`config.mk`:
```
export PLATFORM = asap7
export DESIGN_NAME = a_feed_sequencer
export DESIGN_NICKNAME = d
export VERILOG_FILES = /design/src/rtl/lstm_accel_pkg.sv /design/src/rtl/a_feed_sequencer_fifo.sv /design/src/rtl/a_feed_sequencer.sv
export SDC_FILE = /design/constraint.sdc
export NUM_CORES = 1
export LEC_CHECK = 0
export BUFFER_PORTS_ARGS = -buffer_cell BUFx3_ASAP7_75t_R
export CORE_MARGIN = 2
export CORE_UTILIZATION = 53
export CORNER = TC
export DETAILED_ROUTE_END_ITERATION = 10
export PLACE_DENSITY_LB_ADDON = 0.08
export SYNTH_ARGS = -nofsm -noshare
export SYNTH_HDL_FRONTEND = slang
export SYNTH_SLANG_ARGS = --single-unit
```
`constraint.sdc`:
```
# times in ps, capacitances in fF
create_clock -name clk -period 230 [get_ports clk]
set_input_delay 11.5 -clock clk [delete_from_list [all_inputs] [get_ports clk]]
set_output_delay 11.5 -clock clk [all_outputs]
set_load 1 [all_outputs]
```
`src/rtl/lstm_accel_pkg.sv`:
```
// Shared definitions for the LSTM accelerator's A-matrix feed path.
//   a_feed_state_t : sequencer FSM states
//   A_WORD_W       : width of one skewed diagonal word (8 rows x 8 bits)
//   WAVE_IDX_W     : width of the wave index sent to the extractor
//   num_waves(n)   : number of skewed waves for an n x n pass (2n-1)
package lstm_accel_pkg;

    localparam int A_WORD_W   = 64;
    localparam int WAVE_IDX_W = 4;

    typedef enum logic [1:0] {
        S_IDLE,
        S_ISSUE,
        S_WAIT,
        S_DRAIN
    } a_feed_state_t;

    function automatic int num_waves(input int n);
        return 2 * n - 1;
    endfunction

endpackage

```
`src/rtl/a_feed_sequencer_fifo.sv`:
```
// a_feed_fifo: synchronous first-word-fall-through FIFO.
// The head entry is visible on 'head' whenever not_empty is high; it reads
// as all-zero while empty so downstream never sees stale storage.
// Ports:
//   clk, rst        clock, synchronous active-high reset
//   push, push_data write one entry (caller guarantees not full)
//   pop             retire the head entry (caller guarantees not empty)
//   head            current head entry
//   not_empty       FIFO holds at least one entry
//   count           number of entries held, 0..DEPTH
module a_feed_fifo #(
    parameter int DEPTH = 4,
    parameter int WIDTH = 65
) (
    input  logic                     clk,
    input  logic                     rst,
    input  logic                     push,
    input  logic [WIDTH-1:0]         push_data,
    input  logic                     pop,
    output logic [WIDTH-1:0]         head,
    output logic                     not_empty,
    output logic [$clog2(DEPTH):0]   count
);

    localparam int AW = $clog2(DEPTH);

    logic [WIDTH-1:0] mem [DEPTH];
    logic [AW-1:0]    wr_ptr;
    logic [AW-1:0]    rd_ptr;

    // Storage carries no reset; validity is tracked by count alone.
    always_ff @(posedge clk) begin
        if (push)
            mem[wr_ptr] <= push_data;
    end

    always_ff @(posedge clk) begin
        if (rst) begin
            wr_ptr <= '0;
            rd_ptr <= '0;
            count  <= '0;
        end else begin
            if (push)
                wr_ptr <= wr_ptr + 1'b1;
            if (pop)
                rd_ptr <= rd_ptr + 1'b1;
            case ({push, pop})
                2'b10:   count <= count + 1'b1;
                2'b01:   count <= count - 1'b1;
                default: count <= count;
            endcase
        end
    end

    assign not_empty = (count != '0);
    assign head      = not_empty ? mem[rd_ptr] : '0;

endmodule

```
`src/rtl/a_feed_sequencer.sv`:
```
// a_feed_sequencer: walks the A-matrix extractor through every skewed wave
// (0 .. 2N-2) of one systolic pass, buffers each returned diagonal word in a
// small FWFT FIFO and streams it to the array's A-row input (valid/ready).
// Ports:
//   clk, rst                 clock, synchronous active-high reset
//   start / busy / done      pass request, pass in progress, end-of-pass pulse
//   ext_start / ext_cycle    extraction request and wave index to extractor
//   ext_a_flat / ext_valid   returned diagonal word and its strobe
//   a_tdata/a_tvalid/a_tready/a_tlast  downstream stream (tlast = last wave)
// Optional build macro A_FEED_PERF_EN adds stall_cycles and issue_stalls
// saturating performance counters.
module a_feed_sequencer
    import lstm_accel_pkg::*;
#(
    parameter int N          = 8,
    parameter int FIFO_DEPTH = 4
) (
    input  logic                  clk,
    input  logic                  rst,
    input  logic                  start,
    output logic                  busy,
    output logic                  done,
    output logic                  ext_start,
    output logic [WAVE_IDX_W-1:0] ext_cycle,
    input  logic [A_WORD_W-1:0]   ext_a_flat,
    input  logic                  ext_valid,
    output logic [A_WORD_W-1:0]   a_tdata,
    output logic                  a_tvalid,
    input  logic                  a_tready,
    output logic                  a_tlast
`ifdef A_FEED_PERF_EN
    ,
    output logic [15:0]           stall_cycles,
    output logic [15:0]           issue_stalls
`endif
);

    localparam int CW = $clog2(FIFO_DEPTH) + 1;
    localparam logic [WAVE_IDX_W-1:0] LAST_WAVE = WAVE_IDX_W'(num_waves(N) - 1);
    localparam logic [CW-1:0]         DEPTH_C   = CW'(FIFO_DEPTH);

    a_feed_state_t         state;
    logic [WAVE_IDX_W-1:0] wave_cnt;
    logic [CW-1:0]         fifo_count;
    logic [A_WORD_W:0]     head;
    logic                  push;
    logic                  pop;

    // Responses are only accepted while one is outstanding.
    assign push      = (state == S_WAIT) && ext_valid;
    assign pop       = a_tvalid && a_tready;
    assign ext_cycle = wave_cnt;

    a_feed_fifo #(
        .DEPTH (FIFO_DEPTH),
        .WIDTH (A_WORD_W + 1)
    ) u_fifo (
        .clk       (clk),
        .rst       (rst),
        .push      (push),
        .push_data ({wave_cnt == LAST_WAVE, ext_a_flat}),
        .pop       (pop),
        .head      (head),
        .not_empty (a_tvalid),
        .count     (fifo_count)
    );

    assign a_tdata = head[A_WORD_W-1:0];
    assign a_tlast = head[A_WORD_W];

    always_ff @(posedge clk) begin
        if (rst) begin
            state     <= S_IDLE;
            wave_cnt  <= '0;
            busy      <= 1'b0;
            done      <= 1'b0;
            ext_start <= 1'b0;
        end else begin
            done <= 1'b0;
            case (state)
                S_IDLE: begin
                    if (start) begin
                        wave_cnt <= '0;
                        busy     <= 1'b1;
                        state    <= S_ISSUE;
                    end
                end
                // Room is reserved before issuing, so the later push can
                // never land on a full FIFO.
                S_ISSUE: begin
                    if (fifo_count < DEPTH_C) begin
                        ext_start <= 1'b1;
                        state     <= S_WAIT;
                    end
                end
                S_WAIT: begin
                    ext_start <= 1'b0;
                    if (ext_valid) begin
                        if (wave_cnt == LAST_WAVE) begin
                            state <= S_DRAIN;
                        end else begin
                            wave_cnt <= wave_cnt + 1'b1;
                            state    <= S_ISSUE;
                        end
                    end
                end
                // Finish on the edge that retires the final word, so done
                // appears the cycle right after that pop.
                S_DRAIN: begin
                    if (fifo_count == '0 || (fifo_count == CW'(1) && pop)) begin
                        done  <= 1'b1;
                        busy  <= 1'b0;
                        state <= S_IDLE;
                    end
                end
                default: state <= S_IDLE;
            endcase
        end
    end

`ifdef A_FEED_PERF_EN
    always_ff @(posedge clk) begin
        if (rst || (state == S_IDLE && start)) begin
            stall_cycles <= '0;
            issue_stalls <= '0;
        end else begin
            if (busy && a_tvalid && !a_tready && stall_cycles != 16'hFFFF)
                stall_cycles <= stall_cycles + 16'd1;
            if (state == S_ISSUE && fifo_count >= DEPTH_C && issue_stalls != 16'hFFFF)
                issue_stalls <= issue_stalls + 16'd1;
        end
    end
`endif

    // A response strobe with no extraction outstanding is an extractor bug.
    a_ext_valid_in_wait: assert property (
        @(posedge clk) disable iff (rst) ext_valid |-> (state == S_WAIT)
    );

endmodule
```
`asap7_excerpts/config.mk`:
```
# Some lines of asap7/config.mk
# The design's config.mk overrides what is set with ?=.
export DONT_USE_CELLS          = *x1p*_ASAP7* *xp*_ASAP7*
export DONT_USE_CELLS          += SDF* ICG*
export PLACE_DENSITY ?= 0.60
export MIN_ROUTING_LAYER       ?= M2
export MIN_CLK_ROUTING_LAYER   ?= M4
export MAX_ROUTING_LAYER       ?= M7
```
`asap7_excerpts/tech.lef`:
```
# Some lines of asap7/lef/asap7_tech_1x_201209.lef
LAYER M2
  TYPE ROUTING ;
  DIRECTION HORIZONTAL ;
  WIDTH 0.018 ;
  PITCH 0.045 0.036 ;
END M2
LAYER M3
  TYPE ROUTING ;
  DIRECTION VERTICAL ;
  PITCH 0.036 ;
  WIDTH 0.018 ;
END M3
LAYER M4
  TYPE ROUTING ;
  DIRECTION HORIZONTAL ;
  PITCH 0.048 ;
  WIDTH 0.024 ;
END M4
LAYER M5
  TYPE ROUTING ;
  DIRECTION VERTICAL ;
  PITCH 0.048 ;
  WIDTH 0.024 ;
END M5
LAYER M6
  TYPE ROUTING ;
  DIRECTION HORIZONTAL ;
  PITCH 0.064 ;
  WIDTH 0.032 ;
END M6
LAYER M7
  TYPE ROUTING ;
  DIRECTION VERTICAL ;
  PITCH 0.064 ;
  WIDTH 0.032 ;
  TYPE ROUTING ;
  DIRECTION VERTICAL ;
END M7
# Some lines of asap7/lef/asap7sc7p5t_28_R_1x_220121a.lef
SITE asap7sc7p5t
  CLASS CORE ;
  SIZE 0.054 BY 0.270 ;
END asap7sc7p5t
```
`asap7_excerpts/setRC.tcl`:
```
# Some lines of asap7/setRC.tcl
# Resistance in kohm and capacitance in fF, per um of wire. Final timing uses extracted values instead.
set_layer_rc -layer M2 -resistance 4.62311E-02 -capacitance 1.84542E-01
set_layer_rc -layer M3 -resistance 3.63251E-02 -capacitance 1.53955E-01
set_layer_rc -layer M4 -resistance 2.03083E-02 -capacitance 1.89434E-01
set_layer_rc -layer M5 -resistance 1.93005E-02 -capacitance 1.71593E-01
set_layer_rc -layer M6 -resistance 1.18619E-02 -capacitance 1.76146E-01
set_layer_rc -layer M7 -resistance 1.25311E-02 -capacitance 1.47030E-01
set_wire_rc -signal -resistance 3.23151E-02 -capacitance 1.73323E-01
set_wire_rc -clock -resistance 5.13971E-02 -capacitance 1.44549E-01
```
`asap7_excerpts/cells.lib`:
```
/* An excerpt, not the whole library; the values are those that the flow read. Cells: for some kinds
   of gate, the type with the most instances after synthesis (run 1). It also covers part of the
   worst setup path after layout (run 1). Some of that path's arcs have their delay table, in full.
   The other tables are samples, cut to their first index points. All files have the units and
   conditions of the first. Other cells, attributes and tables are omitted. */
/* asap7/lib/NLDM/asap7sc7p5t_AO_RVT_TT_nldm_211120.lib.gz */
library (asap7sc7p5t_AO_RVT_TT_nldm_211120) {
  delay_model : table_lookup;
  capacitive_load_unit (1,ff);
  leakage_power_unit : "1pW";
  time_unit : "1ps";
  voltage_unit : "1V";
  nom_temperature : 25;
  nom_voltage : 0.7;
  operating_conditions (PVT_0P7V_25C) {
    process : 1;
    temperature : 25;
    voltage : 0.7;
  }
  cell (AO21x1_ASAP7_75t_R) {
    area : 0.08748;
    leakage_power () {
      value : 121.333;
    }
    pin (Y) {
      direction : output;
      function : "(A1 * A2) + (B)";
      max_capacitance : 46.08;
    }
    pin (A1) {
      direction : input;
      capacitance : 0.556025;
    }
    pin (A2) {
      direction : input;
      capacitance : 0.57002;
    }
    pin (B) {
      direction : input;
      capacitance : 0.570737;
    }
  }
}
/* asap7/lib/NLDM/asap7sc7p5t_INVBUF_RVT_TT_nldm_220122.lib.gz */
library (asap7sc7p5t_INVBUF_RVT_TT_nldm_211120) {
  lu_table_template (delay_template_7x7_x1) {
    variable_1 : input_net_transition;
    variable_2 : total_output_net_capacitance;
  }
  cell (BUFx6f_ASAP7_75t_R) {
    area : 0.1458;
    pin (Y) {
      direction : output;
      function : "A";
      max_capacitance : 184.32;
      timing () {
        related_pin : "A";
        timing_sense : positive_unate;
        timing_type : combinational;
        cell_fall (delay_template_7x7_x1) {
          index_1 ("5, 10, 20, 40, 80, 160, 320");
          index_2 ("2.88, 5.76, 11.52, 23.04, 46.08, 92.16, 184.32");
          values ( \
            "15.8558, 18.1043, 21.8641, 28.5753, 41.4033, 66.7055, 117.228", \
            "17.6858, 19.9362, 23.7036, 30.4251, 43.2495, 68.5685, 119.083", \
            "21.2604, 23.4789, 27.2467, 33.9522, 46.7578, 72.028, 122.543", \
            "27.2737, 29.6023, 33.501, 40.2615, 53.0502, 78.4474, 128.971", \
            "35.5785, 38.1133, 42.1747, 49.1103, 61.9839, 87.2891, 137.748", \
            "46.8189, 49.6562, 54.0969, 61.3466, 74.2953, 99.6163, 150.213", \
            "62.2754, 65.5446, 70.569, 78.3292, 91.6669, 116.761, 167" \
          );
        }
      }
    }
    pin (A) {
      direction : input;
      capacitance : 1.20287;
    }
  }
  cell (INVx1_ASAP7_75t_R) {
    area : 0.04374;
    leakage_power () {
      value : 51.1588;
    }
    pin (Y) {
      direction : output;
      function : "!A";
      max_capacitance : 46.08;
    }
    pin (A) {
      direction : input;
      capacitance : 0.619928;
    }
  }
}
/* asap7/lib/NLDM/asap7sc7p5t_SEQ_RVT_TT_nldm_220123.lib */
library (asap7sc7p5t_SEQ_RVT_TT_nldm_220123) {
  lu_table_template (delay_template_7x7) {
    variable_1 : input_net_transition;
    variable_2 : total_output_net_capacitance;
  }
  power_lut_template (passive_power_template_7x1) {
    variable_1 : input_transition_time;
  }
  cell (DFFHQNx1_ASAP7_75t_R) {
    area : 0.2916;
    leakage_power () {
      value : 229.737;
    }
    pin (QN) {
      direction : output;
      function : "IQN";
      max_capacitance : 46.08;
    }
    pin (CLK) {
      direction : input;
      capacitance : 0.474736;
      internal_power () {
        when : "(!D * !QN)";
        fall_power (passive_power_template_7x1) {
          index_1 ("5, 10");
          values ( \
            "0.573837, 0.570405" \
          );
        }
      }
    }
    pin (D) {
      direction : input;
      capacitance : 0.558822;
    }
    ff (IQN,IQNN) {
      clocked_on : "CLK";
      next_state : "!D";
    }
  }
  cell (DFFHQNx3_ASAP7_75t_R) {
    area : 0.32076;
    pin (QN) {
      direction : output;
      function : "IQN";
      max_capacitance : 92.16;
      timing () {
        related_pin : "CLK";
        timing_sense : non_unate;
        timing_type : rising_edge;
        cell_fall (delay_template_7x7) {
          index_1 ("5, 10, 20, 40, 80, 160, 320");
          index_2 ("1.44, 2.88, 5.76, 11.52, 23.04, 46.08, 92.16");
          values ( \
            "65.6319, 70.5697, 78.444, 90.3344, 107.964, 136.985, 189.177", \
            "67.3921, 72.3184, 80.1993, 92.085, 109.699, 138.738, 190.93", \
            "70.7172, 75.6469, 83.527, 95.4134, 113.024, 142.064, 194.257", \
            "76.4094, 81.3386, 89.2178, 101.099, 118.714, 147.756, 199.949", \
            "84.2538, 89.1599, 97.0258, 108.901, 126.564, 155.562, 207.782", \
            "94.5852, 99.5327, 107.415, 119.269, 136.922, 165.946, 218.141", \
            "108.38, 113.31, 121.181, 133.074, 150.678, 179.752, 231.911" \
          );
        }
      }
    }
    pin (CLK) {
      direction : input;
      capacitance : 0.475262;
    }
    pin (D) {
      direction : input;
      capacitance : 0.55868;
    }
    ff (IQN,IQNN) {
      clocked_on : "CLK";
      next_state : "!D";
    }
  }
}
/* asap7/lib/NLDM/asap7sc7p5t_SIMPLE_RVT_TT_nldm_211120.lib.gz */
library (asap7sc7p5t_SIMPLE_RVT_TT_nldm_211120) {
  cell (NOR2x1_ASAP7_75t_R) {
    area : 0.08748;
    leakage_power () {
      value : 82.0628;
    }
    pin (Y) {
      direction : output;
      function : "(!A * !B)";
      max_capacitance : 46.08;
    }
    pin (A) {
      direction : input;
      capacitance : 1.00136;
    }
    pin (B) {
      direction : input;
      capacitance : 1.01718;
    }
  }
}
```
# After elaboration in Yosys (flattened, before gate mapping)
# Memories as Yosys holds them, arrays and structs flattened. A register that Yosys moved wholly into a read port is not among the register bits.
# Index checks and enable logic that the tools add are counted.
# Widths: inputs -> output; s select.
[classes]
add_sub_neg = 5
magnitude_cmp = 1
mul = 0
n_div = 0
n_mux = 22
shift = 0
n_eq_ne = 12
n_reduce_logical = 16
bitwise = 1
[op_table]
columns = ["cell", "n"]
rows = [
  ["$mux 65", 1],
  ["$mux 2", 7],
  ["$mux 4", 3],
  ["$ne 2x2->1 const B", 5],
  ["$pmux 2 s4", 1],
  ["$pmux 4 s2", 1],
  ["$reduce_and 4->1", 2],
  ["$reduce_bool 2->1", 4],
  ["$eq 2x2->1 const B", 3],
  ["$mux 1", 6],
  ["$pmux 3 s2", 1],
  ["$add 2x1->2 const B", 2],
  ["$add 4x1->4 const B", 1],
  ["$eq 2x1->1 const B", 2],
  ["$eq 4x4->1 const B", 1],
  ["$pmux 1 s2", 2],
  ["$add 3x1->3 const B", 1],
  ["$eq 3x1->1 const B", 1],
  ["$logic_and 1x1->1", 3],
  ["$logic_not 3->1", 1],
  ["$lt 3x3->1 const B", 1],
  ["$reduce_and 3->1", 1],
  ["$reduce_bool 3->1", 1],
  ["$sub 3x1->3 const B", 1],
  ["other kinds (5)", 5],
]
[word_totals]
memories = 1
input_bits = 69
out_inout_bits = 73
romBits = 0
latchBits = 0
register_bits = 16
ramBits = 260
word_cells = 66
[mem_list]
columns = ["name", "words", "width", "read_ports", "rd_ports_with_merged_regs", "write_ports", "line_no", "text"]
rows = [
  ["u_fifo.mem", 4, 65, 1, 1, 1, "a_feed_sequencer_fifo.sv:27", "logic [WIDTH-1:0] mem [DEPTH];"],
]

# Logic depth before layout (Yosys ltp)
# Gate-level depths: netlist (run 1).
[depth]
depth_word = 6
depth_mapped = 6
mapped_depth_nobuf = 4

# By module
# A second synthesis (run 1) with hierarchy kept.
[hier_totals]
hier_cells = 1462
area_unflattened_um2 = 184.758
[by_module_without_submodules]
columns = ["module", "cells_per_inst", "area_each_um2", "seq_area_each_um2", "instances"]
rows = [
  ["a_feed_fifo", 1392, 176.578, 78.440, 1],
  ["a_feed_sequencer", 70, 8.179, 2.624, 1],
]

# Worst setup path after synthesis (run 1)
# Ideal clock, no wire load.
[synth_timing]
kind = "register -> register"
start = "reg state[0]"
end = "reg u_fifo.count[1]"
arrival_time_ps = 234.0
required_time_ps = 224.3
setup_ps = 5.7
stages_incl_launch_ff = 6
n_path_buf = 1
synth_period_minus_slack_ps = 239.7
slack_ps = -9.7
path_cell_list = "DFFHQNx1 > BUFx12f > INVx8 > OR5x1 > OA211x2 > AO21x2"
[synth_via]
elab_chain_cells = 4
elab_cells_between_ends = 6
classes_between = "3 x eq/ne; 1 x mux; 2 x reduce/logical"
[synth_rtl]
columns = ["item", "line_no", "text"]
rows = [
  ["from (decl)", "a_feed_sequencer.sv:42", "a_feed_state_t state;"],
  ["from (signal assigned)", "a_feed_sequencer.sv:73", "state <= S_IDLE;"],
  ["from (signal assigned)", "a_feed_sequencer.sv:85", "state <= S_ISSUE;"],
  ["from (signal assigned)", "a_feed_sequencer.sv:93", "state <= S_WAIT;"],
  ["$eq 2x2->1 *", "a_feed_sequencer.sv:50", "assign push = (state == S_WAIT) && ext_valid;"],
  ["$logic_and 1x1->1 *", "a_feed_sequencer.sv:50", ""],
  ["$eq 2x1->1 / $eq 2x2->1 (equally long branches)", "a_feed_sequencer_fifo.sv:47", "case ({push, pop})"],
  ["$pmux 3 s2 / $reduce_bool 2->1 (equally long branches)", "n/a", ""],
  ["to (signal assigned)", "a_feed_sequencer_fifo.sv:48", "2'b10: count <= count + 1'b1;"],
  ["to (signal assigned)", "a_feed_sequencer_fifo.sv:49", "2'b01: count <= count - 1'b1;"],
  ["to (signal assigned)", "a_feed_sequencer_fifo.sv:50", "default: count <= count;"],
  ["to (decl)", "a_feed_sequencer_fifo.sv:22", "output logic [$clog2(DEPTH):0] count"],
]
# Mark *: on every way between the ends. The rest lies on a longest branch, timed or not.
# A chain may end at the register's enable or synchronous reset.

# The excerpt's cells in the synthesized netlist (run 1)
[synth_cells_by_type]
columns = ["cell", "n", "total_area_um2"]
rows = [
  ["DFFHQNx1", 278, 81.065],
  ["AO21x1", 265, 23.182],
  ["NOR2x1", 264, 23.095],
  ["INVx1", 146, 6.386],
  ["BUFx6f", 16, 2.333],
  ["other types (29)", 495, 49.178],
  ["total", 1464, 185.239],
]

# Cell delays on the worst setup path of the routed design (run 1)
# Extracted parasitics: loads include the wires, and delays are computed at the effective capacitance, not at the whole load.
[layout_path_start]
kind = "register -> output"
launch_clock_arrival_ps = 92.2
[layout_path_arcs]
columns = ["cell", "pins", "edge_in_out", "wire_delay_in_ps", "in_slew_ps", "fanout", "output_load_fF", "arc_delay_ps", "out_arrival_ps"]
rows = [
  ["DFFHQNx3", "CLK to QN", "rise to fall", 0.0, 15.2, 4, 7.33, 85.0, 177.2],
  ["BUFx6f", "A to Y", "fall to fall", 0.4, 44.5, 6, 12.92, 33.4, 211.0],
  ["BUFx12f", "A to Y", "fall to fall", 4.1, 25.5, 20, 18.21, 26.9, 242.0],
  ["NAND2x1", "B to Y", "fall to rise", 3.3, 20.6, 1, 0.91, 14.3, 259.6],
  ["OA211x2", "B to Y", "rise to rise", 0.1, 21.7, 1, 0.70, 28.8, 288.6],
  ["OA21x2", "A1 to Y", "rise to rise", 0.1, 11.0, 1, 1.01, 21.8, 310.4],
  ["BUFx3", "A to Y", "rise to rise", 0.1, 11.4, 1, 1.83, 18.1, 328.7],
]
[layout_path_end]
arrival_time_ps = 329.0
required_time_ps = 218.5
slack_ps = -110.5

==> results of run 1 <==
-- power by group through the flow --
stage / Sequential (W) / Clock, W / Combinational (W)
4_1_cts: 0.00220 / 0.00109 / 0.00128
5_1_grt: 0.00228 / 0.00114 / 0.00145
3_5_place_dp: 0.00223 / 0 / 0.00113
6_report: 0.00226 / 0.00109 / 0.00139
2_1_floorplan: 0.00221 / 0 / 0.000948
3_3_place_gp: 0.00223 / 0 / 0.00112
-- cells by family (layout without fill, tap and decap cells) --
group                     after synthesis  count (layout)  synth area share [%]
xor gates and xnor gates                2               2                 0.173
DFF                                   278             278                  43.8
and+or+nand+nor                       438             438                  21.2
buffers and inverters                 261             782                  8.86
AOI/OAI and AO/OA                     485             485                  26.0
-- layout make-up --
type                            count  area [µm²]  area share [%]
Inverter                          148        6.72            2.59
Tap cell                          136        3.97            1.53
Clock inverter                      1      0.0729          0.0281
Clock buffer                       56        7.46            2.88
Timing Repair Buffer              577        65.2            25.2
Multi-Input combinational cell    925        94.7            36.5
Sequential cell                   278        81.1            31.3
-- flip-flops by register name, indices dropped and copies added, names as in the netlist, named ones only --
name / count
u_fifo.count: 3
busy: 1
u_fifo.mem: 260
ext_start: 1
state: 2
u_fifo.wr_ptr: 2
u_fifo.rd_ptr: 2
done: 1
ext_cycle: 4
-- cells in the final DEF, fill, tap and decap left out, types with 31 or more instances in the layout --
master      n
NOR2x1    156
BUFx8      31
NOR2x2    108
BUFx3     173
DFFHQNx1  275
BUFx2     284
INVx1     141
BUFx6f     42
OA211x2   135
AO21x1    265
NAND2x1   127
OA21x2     70
BUFx12f    70
-- routing by layer --
metal,GRT usage [%],vias up
M7,0,-
M6,0,0
M2,21.6,7964
M4,2.63,133
M5,1.95,0
M1,-,5827
M3,20.5,822
-- path summary, 6_finish.rpt --
check                                      from                            to  slack (ps)  cells after the start
setup / recovery                           flop                   a_tdata[30]        -111                      6
hold / removal                         a_tready  u_fifo.count[2]$_SDFFE_PP0P_           4                      6
setup reg to reg  u_fifo.wr_ptr[1]$_SDFFE_PP0P_    u_fifo.mem[0][7]$_DFFE_PP_         -30                      9
hold reg to reg   u_fifo.rd_ptr[0]$_SDFFE_PP0P_                          flop          68                      2
-- repair_timing --
action | in CTS | in global routing
pin swaps | 12 | 33
gates resized for setup | 118 | 228
endpoints found under the setup margin | 230 | 282
cloned | 23 | 36
setup buffers | 20 | 30
hold buffers | 266 | 0
endpoints found under the hold margin | 274 | 0
-- stage by stage --
stage / TNS (ps) / power (W)
4_1_cts: -7475 / 0.00457
3_5_place_dp: -164 / 0.00336
5_1_grt: -13033 / 0.00487
3_3_place_gp: -100 / 0.00335
2_1_floorplan: -251 / 0.00315
6_report: -11239 / 0.00474
-- worst register-to-register path: cells and delay by family (launching register included) --
kind / cells / stage delay, ps
AO/OA/AOI/OAI: 1 / 23
buffers and inverters: 6 / 121
flip-flops: 1 / 58
AND/OR/NAND/NOR: 2 / 52
==> reports/results.md, run 1 <==
## Outcome
• complete, but fails checks — status
• setup timing — failing checks

## Power
• 0.00127 W — net switching power figure
• 26.7% — Sw Share
• 5.83 mV — worst ir drop on vdd
• 305 nW — leakage power of the design
• 18300 nW/µm² — PwrDens
• 0.00347 W — cell-internal power
• 29.3% — combinational power share
• 22.9% — clock power share
• 47.8% — sequential share of power

## Synth
• 0% — Async SR Flop Fraction
• 43.8% — sequential area share after synthesis
• DFFHQNx1, AO21x1, NOR2x1 — largest cells by area after synthesis
• 34 — Distinct cells, synth
• 278 — number of synthesized register bits
• DFFHQNx1 — dominant register cell in the synthesized netlist
• 185 µm² — mapped cell area
• DFFHQNx1 — dominant cell type by area after synthesis
• DFFHQNx1, AO21x1, NOR2x1, INVx1, NAND2x1 — most instantiated cells after synthesis
• 1533 — Syn Nets
• 0.127 µm² — mean post-synth cell area
• 1464 — gate count of the mapped netlist
• 1 — warning count from the yosys run
• 43.8% — fraction of synthesized cell area taken by the top area cell type
• DFFHQNx1 — most used standard cell by instance count after synthesis

## Global route
• 0 — remaining global-route overflow
• 9.64% — All-Layer GR Usage
• 53 — pin count of the biggest net entering global routing
• 13.0k — via count of the first global-routing pass
• 6550 µm — first-pass GRT wire length

## Detailed routing
• 6.95 — Via density
• 4780 µm — WL final
• 508 µm — Detail Route M4 WL
• M5 — max layer used
• 385 — number of DRC markers after the initial detailed-route iteration
• 14.7k — count of vias placed by the detailed router
• 4 — number of iterations in the first detailed-routing pass
• 2.26 µm — average detailed-routed wire length per instance
• 0 — DRC Markers
• 0 — antenna-violating nets left
• 1740 µm — detailed-routing wirelength on M2
• 2400 µm — amount of wire on M3 after detailed routing

## Placement
• -4.87 ps — post-placement setup slack
• 201 µm² — standard cell area after detailed placement
• 141 — Port Buffer Count
• 2380 µm — Final HPWL DP
• 0.542 — global placement routability congestion
• 1697 — post-placement cell count

## Critical path
• 20 — highest net fanout along the worst path
• flip-flops — top cell family by delay on the critical path
• output pin — Worst Setup End Kind
• 85 ps — worst stage delay on the critical path
• flop — startpoint types
• 329 ps — Crit path arrival time
• BUFx6f, BUFx12f, NAND2x1, OA211x2, OA21x2, BUFx3 — ordered cell list for the critical path
• DFFHQNx3 — library cell contributing the largest single delay on the critical path
• reg2out — Worst Setup Path Type
• 219 ps — required time at the worst-slack endpoint
• 3 — count of buffer and inverter cells on the critical path

## Layout
• 75.8% — share of the core filled with cells in the final layout
• 0 — number of diodes
• 40.0% — Synth-to-Final Area Change
• 1616 — number of fill cells in the layout
• 259 µm² — post-route cell area
• 2034 — fin nets
• 50.0% — share of cells above drive strength 1
• 2121 — Final Instance Count excl. Fillers

## Floorplanning
• 342 µm² — Floorplan Core Area
• 68 — standard-cell rows
• 22.7 µm — vertical die dimension
• 142 — Boundary Pins
• 515 µm² — die outline area
• 22.7 µm — horizontal extent of the die
• 54.2% — Initial Util

## Min path
• in2reg — Worst Hold Class

## STA
• 91.1 ps — pin slew with the least headroom to its limit
• 3.55 ps — Fin Hold WS
• 2.94 GHz — Peak Freq
• 0 — final number of max-transition violations
• 0 — endpoints failing hold
• 148% — Period Utilization, post-route
• 71.5% — Max transition margin
• -111 ps — worst path setup slack after routing
• 325 — Final Setup Violations
• 341 ps — min Tclk post-route
• 6.26 ps — worst clock skew
• yes — RSZ-0062 raised after global routing

## Clock tree
• 16 ps — CTS clock-pin slew for the worst setup and hold paths
• 2 — htree depth
• 93 ps — clock insertion delay at the later pin of the skew report
• done — clock tree from TritonCTS
• 35 — Inserted Clock Buffers
• BUFx4 — root buffer cell
• 3 — maximum number of buffers from clock root to sink
• 278 — clock sinks

## Run
• 0 — Max-Cap Viols

Note: power is estimated with default switching activity, not from simulation.
==> run 2: changes to the inputs <==
SYNTH_HIERARCHICAL = 1   (was unset)
SYNTH_MINIMUM_KEEP_SIZE = 0   (was unset)
==> run 2 against run 1 <==
Core utilization up 0.47 points. Highest routed layer unchanged. Sequential power decreased by 6%. Combinational power grew 47%. Power rose by 13%. Largest power group unchanged. The run still ends with setup timing unresolved. First-iteration DRC count down 15%. Largest cell class unchanged. Clock skew is 0.20 ps lower. Setup slack better by 2.1 ps. Routed wire length down 2.1%.
==> reports/results.md, run 2 <==
## Detailed routing
• 327 — number of DRC markers after the initial detailed-route iteration
• 4 — number of iterations in the first detailed-routing pass
• 2.20 µm — average detailed-routed wire length per instance
• 4680 µm — WL final
• 0 — DRC Markers
• 14.6k — count of vias placed by the detailed router
• 6.84 — Via density
• 0 — antenna-violating nets left

## Synth
• 0% — Async SR Flop Fraction
• 1462 — gate count of the mapped netlist
• 278 — number of synthesized register bits
• 33 — warning count from the yosys run
• 43.9% — fraction of synthesized cell area taken by the top area cell type
• DFFHQNx1 — dominant register cell in the synthesized netlist
• DFFHQNx1 — most used standard cell by instance count after synthesis
• DFFHQNx1, NOR2x1, AO21x1 — largest cells by area after synthesis
• 31 — Distinct cells, synth
• 1531 — Syn Nets
• 185 µm² — mapped cell area
• DFFHQNx1 — dominant cell type by area after synthesis
• 0.126 µm² — mean post-synth cell area
• DFFHQNx1, NOR2x1, AO21x1, INVx1, NAND2x1 — most instantiated cells after synthesis
• 43.9% — sequential area share after synthesis

## Critical path
• 7 — number of cells on the worst reg-to-reg path
• reg2out — Worst Setup Path Type
• 219 ps — required time at the worst-slack endpoint
• 17 — highest net fanout along the worst path
• flop — startpoint types
• output pin — Worst Setup End Kind
• state[1]$_SDFFE_PP0P_ — reg-to-reg critical path startpoint
• -35 ps — reg-to-reg slack, setup
• 327 ps — Crit path arrival time
• u_fifo/mem[3][31]$_DFFE_PP_ — worst flop-to-flop path endpoint

## Global route
• 7010 µm — first-pass GRT wire length
• 0 — remaining global-route overflow
• 32 — pin count of the biggest net entering global routing
• 10.5% — All-Layer GR Usage
• 13.5k — via count of the first global-routing pass

## Min path
• in2reg — Worst Hold Class
• 6 — hold-critical path depth
• u_fifo/mem[1][2]$_DFFE_PP_ — Hold Crit Endpoint
• ext_a_flat[2] — min-delay src

## Layout
• 260 — max reg flops
• 53.8% — share of cells above drive strength 1
• BUFx2 — most common cell after layout, fill and taps aside
• 81.1 µm² — FF/Latch Area
• 2038 — fin nets
• 99.5 µm² — combined area of the multi-input logic cells
• 40.8% — Synth-to-Final Area Change
• u_fifo/mem — register with the most flip-flops
• 1621 — number of fill cells in the layout
• BUFx2, DFFHQNx1, AO21x1 — leading cell types in the layout, fill and taps excluded
• 260 µm² — post-route cell area
• 0 — number of diodes

## STA
• 0 — endpoints failing hold
• 68.6 ps — pin slew with the least headroom to its limit
• 318 — Final Setup Violations
• -108 ps — worst path setup slack after routing
• 338 ps — min Tclk post-route
• 6.06 ps — worst clock skew
• 2.96 GHz — Peak Freq
• 0 — final number of max-transition violations
• 147% — Period Utilization, post-route
• yes — RSZ-0062 raised after global routing
• 78.6% — Max transition margin

## Outcome
• complete, but fails checks — status
• setup timing — failing checks

## Clock tree
• 2 — htree depth
• 278 — clock sinks
• 35 — Inserted Clock Buffers
• BUFx4 — root buffer cell
• 3 — maximum number of buffers from clock root to sink
• 93 ps — clock insertion delay at the later pin of the skew report
• 16 ps — CTS clock-pin slew for the worst setup and hold paths
• done — clock tree from TritonCTS

## Power
• 20600 nW/µm² — PwrDens
• 5.88 mV — worst ir drop on vdd
• 0.00536 W — total power after layout
• 299 nW — leakage power of the design

## Floorplanning
• 341 µm² — Floorplan Core Area
• 54.2% — Initial Util
• 22.7 µm — vertical die dimension
• 142 — Boundary Pins
• 68 — standard-cell rows
• 22.7 µm — horizontal extent of the die
• 514 µm² — die outline area

## Run
• 0 — Max-Cap Viols

## Placement
• 0.555 — global placement routability congestion
• 204 µm² — standard cell area after detailed placement
• 141 — Port Buffer Count
• 2530 µm — Final HPWL DP

## run 2: worst max-delay path: stages (launching register included)
cell and delay (ps):
DFFHQNx3 83, BUFx12f 30, BUFx6f 29, NAND2x1 14, OA211x2 29, OA21x2 23
BUFx3 17
## run 2: repair_timing
action / 4_1_cts / 5_1_grt
cloned: 41 / 14
hold endpoints to repair: 274 / 0
endpoints found under the setup margin: 335 / 342
setup buffers: 17 / 18
pin swaps: 9 / 18
hold buffers: 268 / 0
gates resized for setup: 193 / 172
## run 2: area by class of cell
cell class | instances | area share [%]
Clock inverter | 1 | 0.0280
Tap cell | 136 | 1.52
Multi-Input combinational cell | 923 | 38.3
Sequential cell | 278 | 31.2
Clock buffer | 60 | 3.28
Inverter | 157 | 2.75
Timing Repair Buffer | 574 | 23.0
## run 2: per-layer routing
layer  GRT usage (%)  wire (µm)
M2              24.1       1830
M3              21.7       2300
M4              2.58        421
M5              2.19        136
M6                 0          0
M7                 0          0
## run 2: metrics by stage
stage / util [%] / std cells / setup slack, ps / hold slack (ps) / TNS [ps]
3_3_place_gp: 59.8 / 1717 / -23.1 / 37.7 / -4363
3_5_place_dp: 59.8 / 1717 / -27.5 / 37.7 / -5044
2_1_floorplan: - / 1462 / -58.9 / 18.6 / -13940
6_report: 76.3 / 2129 / -108 / 8.88 / -11430
5_1_grt: 76.3 / 2129 / -117 / 2.54 / -13486
4_1_cts: 73.1 / 2104 / -106 / 4.41 / -9698
## run 2: cell families (layout without fill, tap and decap cells)
group / after synthesis / after routing / synth area share [%]
AO/OA/AOI/OAI: 474 / 474 / 25.4
XOR/XNOR: 4 / 4 / 0.347
buffers and inverters: 268 / 792 / 9.28
flip-flops: 278 / 278 / 43.9
AND/OR/NAND/NOR: 438 / 445 / 21.1
## run 2: worst max-delay path by stage
stage | start | endpoint | slack (ps)
after CTS | flop | a_tdata[50] | -106
after global routing | flop | a_tdata[12] | -117
final | flop | a_tdata[50] | -108
after floorplan | state[1]$_SDFFE_PP0P_ | u_fifo/mem[3][10]$_DFFE_PP_ | -59
after detailed placement | state[1]$_SDFFE_PP0P_ | u_fifo/mem[3][32]$_DFFE_PP_ | -27
after global placement | state[1]$_SDFFE_PP0P_ | u_fifo/mem[3][29]$_DFFE_PP_ | -23
## run 2: where the power goes
group | total (W) | internal, W | switching (W) | leakage [nW]
Combinational | 0.00204 | 0.00129 | 0.000748 | 228
Clock | 0.00119 | 0.000680 | 0.000512 | 11.2
Sequential | 0.00212 | 0.00187 | 0.000250 | 60.5
Total | 0.00536 | 0.00385 | 0.00151 | 299
==> run 3: changes to the inputs <==
clock period = 305 ps   (was 230 ps; I/O delays follow)
==> run 3 against run 2 <==
The run still ends with setup timing unresolved. Clock skew up 0.77 ps. Non-clock buffer count fell by 45. Register-to-register slack improved by 43 ps. Die area did not move. Global-route usage down 1.2 points. Design area is 9.2% lower. Worst hold slack worse by 1.6 ps. Clock power shrank 25%. Sequential power down 26%.
==> reports/results.md, run 3 (synthesized netlist as in run 2, its figures left out) <==
## Power
• 5.29 mV — worst ir drop on vdd
• 244 nW — leakage power of the design
• 0.00397 W — total power after layout
• 16800 nW/µm² — PwrDens

## Outcome
• complete, but fails checks — status
• setup timing — failing checks

## STA
• -2381 ps — accumulated negative setup slack
• 6.83 ps — worst clock skew
• 0 — final number of max-transition violations
• 139 ps — pin slew with the least headroom to its limit
• 65 — Final Setup Violations
• -45.2 ps — worst path setup slack after routing
• 56.7% — Max transition margin
• 115% — Period Utilization, post-route
• 350 ps — min Tclk post-route
• 2.86 GHz — Peak Freq
• 0 — endpoints failing hold
• yes — RSZ-0062 raised after global routing

## Floorplanning
• 22.7 µm — vertical die dimension
• 142 — Boundary Pins
• 68 — standard-cell rows
• 341 µm² — Floorplan Core Area
• 54.2% — Initial Util
• 514 µm² — die outline area
• 22.7 µm — horizontal extent of the die

## Clock tree
• 16 ps — CTS clock-pin slew for the worst setup and hold paths
• 278 — clock sinks
• 2 — htree depth
• 35 — Inserted Clock Buffers
• BUFx4 — root buffer cell
• done — clock tree from TritonCTS
• 3 — maximum number of buffers from clock root to sink
• 95 ps — clock insertion delay at the later pin of the skew report

## Layout
• u_fifo/mem — register with the most flip-flops
• 69.3% — share of the core filled with cells in the final layout
• 260 — max reg flops
• BUFx2, DFFHQNx1, NOR2x1 — leading cell types in the layout, fill and taps excluded
• 236 µm² — post-route cell area
• 27.8% — Synth-to-Final Area Change
• 0 — number of diodes
• 43.6% — share of cells above drive strength 1
• 1986 — fin nets
• BUFx2 — most common cell after layout, fill and taps aside

## Critical path
• 335 ps — Crit path arrival time
• 9 ps — reg-to-reg slack, setup
• state[1]$_SDFFE_PP0P_ — reg-to-reg critical path startpoint
• reg2out — Worst Setup Path Type
• output pin — Worst Setup End Kind
• 28 — highest net fanout along the worst path
• 290 ps — required time at the worst-slack endpoint
• flop — startpoint types

## Global route
• 6380 µm — first-pass GRT wire length
• 78 — pin count of the biggest net entering global routing
• 9.31% — All-Layer GR Usage
• 0 — remaining global-route overflow
• 13.0k — via count of the first global-routing pass

## Detailed routing
• 4 — number of iterations in the first detailed-routing pass
• 1.98 µm — average detailed-routed wire length per instance
• 6.66 — Via density
• 2000 µm — amount of wire on M3 after detailed routing
• 348 µm — Detail Route M4 WL
• 1630 µm — detailed-routing wirelength on M2
• 13.8k — count of vias placed by the detailed router
• 0 — antenna-violating nets left
• 0 — DRC Markers
• 255 — number of DRC markers after the initial detailed-route iteration
• 4110 µm — WL final

## Placement
• 34.9 ps — post-placement setup slack
• 196 µm² — standard cell area after detailed placement
• 2260 µm — Final HPWL DP
• 141 — Port Buffer Count
• 0.540 — global placement routability congestion

## Min path
• start — min-delay src
• in2reg — Worst Hold Class

## Run
• 0 — Max-Cap Viols

==> run 3: changes by cell type in the layout (fill, tap and decap cells not counted), sizes merged <==
cell,change
BUF,-46
AND3,-7
INV,+2
==> run 3: what timing repair did <==
item                       4_1_cts  5_1_grt
pin swaps                       29       12
cloned                          12        6
resized for setup               50       26
hold endpoints to repair       274        0
hold buffers                   332        0
setup endpoints to repair       66       80
setup buffers                    7        1
==> run 3: per-stage QoR <==
step	hold slack (ps)	instances
after floorplan	22.3	1462
after global placement	42.2	1658
after detailed placement	42.2	1658
after CTS	1.88	2071
after global routing	0.757	2078
final	7.24	2078
==> run 3: power by group <==
part           switching, W  total (W)  internal [W]
registers          0.000153    0.00156       0.00141
logic              0.000562    0.00152      0.000954
clock network      0.000386   0.000888      0.000502
==> run 3: layout make-up <==
type | instances | area (µm²)
Clock buffer | 59 | 8.34
Fill cell | 1793 | 105
Multi-Input combinational cell | 916 | 87.6
Clock inverter | 3 | 0.219
Timing Repair Buffer | 529 | 47.9
Sequential cell | 278 | 81.1
Inverter | 157 | 7.07
Tap cell | 136 | 3.97
==> run 3: critical path, stage by stage (launching register included) <==
cell and delay (ps):
DFFHQNx3 74, BUFx6f 30, BUFx16f 30, NAND2x1 19, OA211x2 28, OA21x2 21
BUFx3 17
==> run 3: final timing paths <==
kind,to,cells after the start
setup reg to reg,u_fifo/mem[3][24]$_DFFE_PP_,7
hold / removal,state[1]$_SDFFE_PP0P_,5
hold reg to reg,flop,2
setup / recovery,a_tdata[29],6
==> run 3: metal layers <==
| layer | up-vias | share of wire (%) | global-route usage [%] |
|---|---|---|---|
| M7 | - | 0 | 0 |
| M6 | 0 | 0 | 0 |
| M5 | 0 | 3.3 | 2.10 |
| M4 | 124 | 8.5 | 2.51 |
| M3 | 679 | 49 | 19.5 |
| M2 | 7323 | 40 | 20.9 |
| M1 | 5707 | - | - |
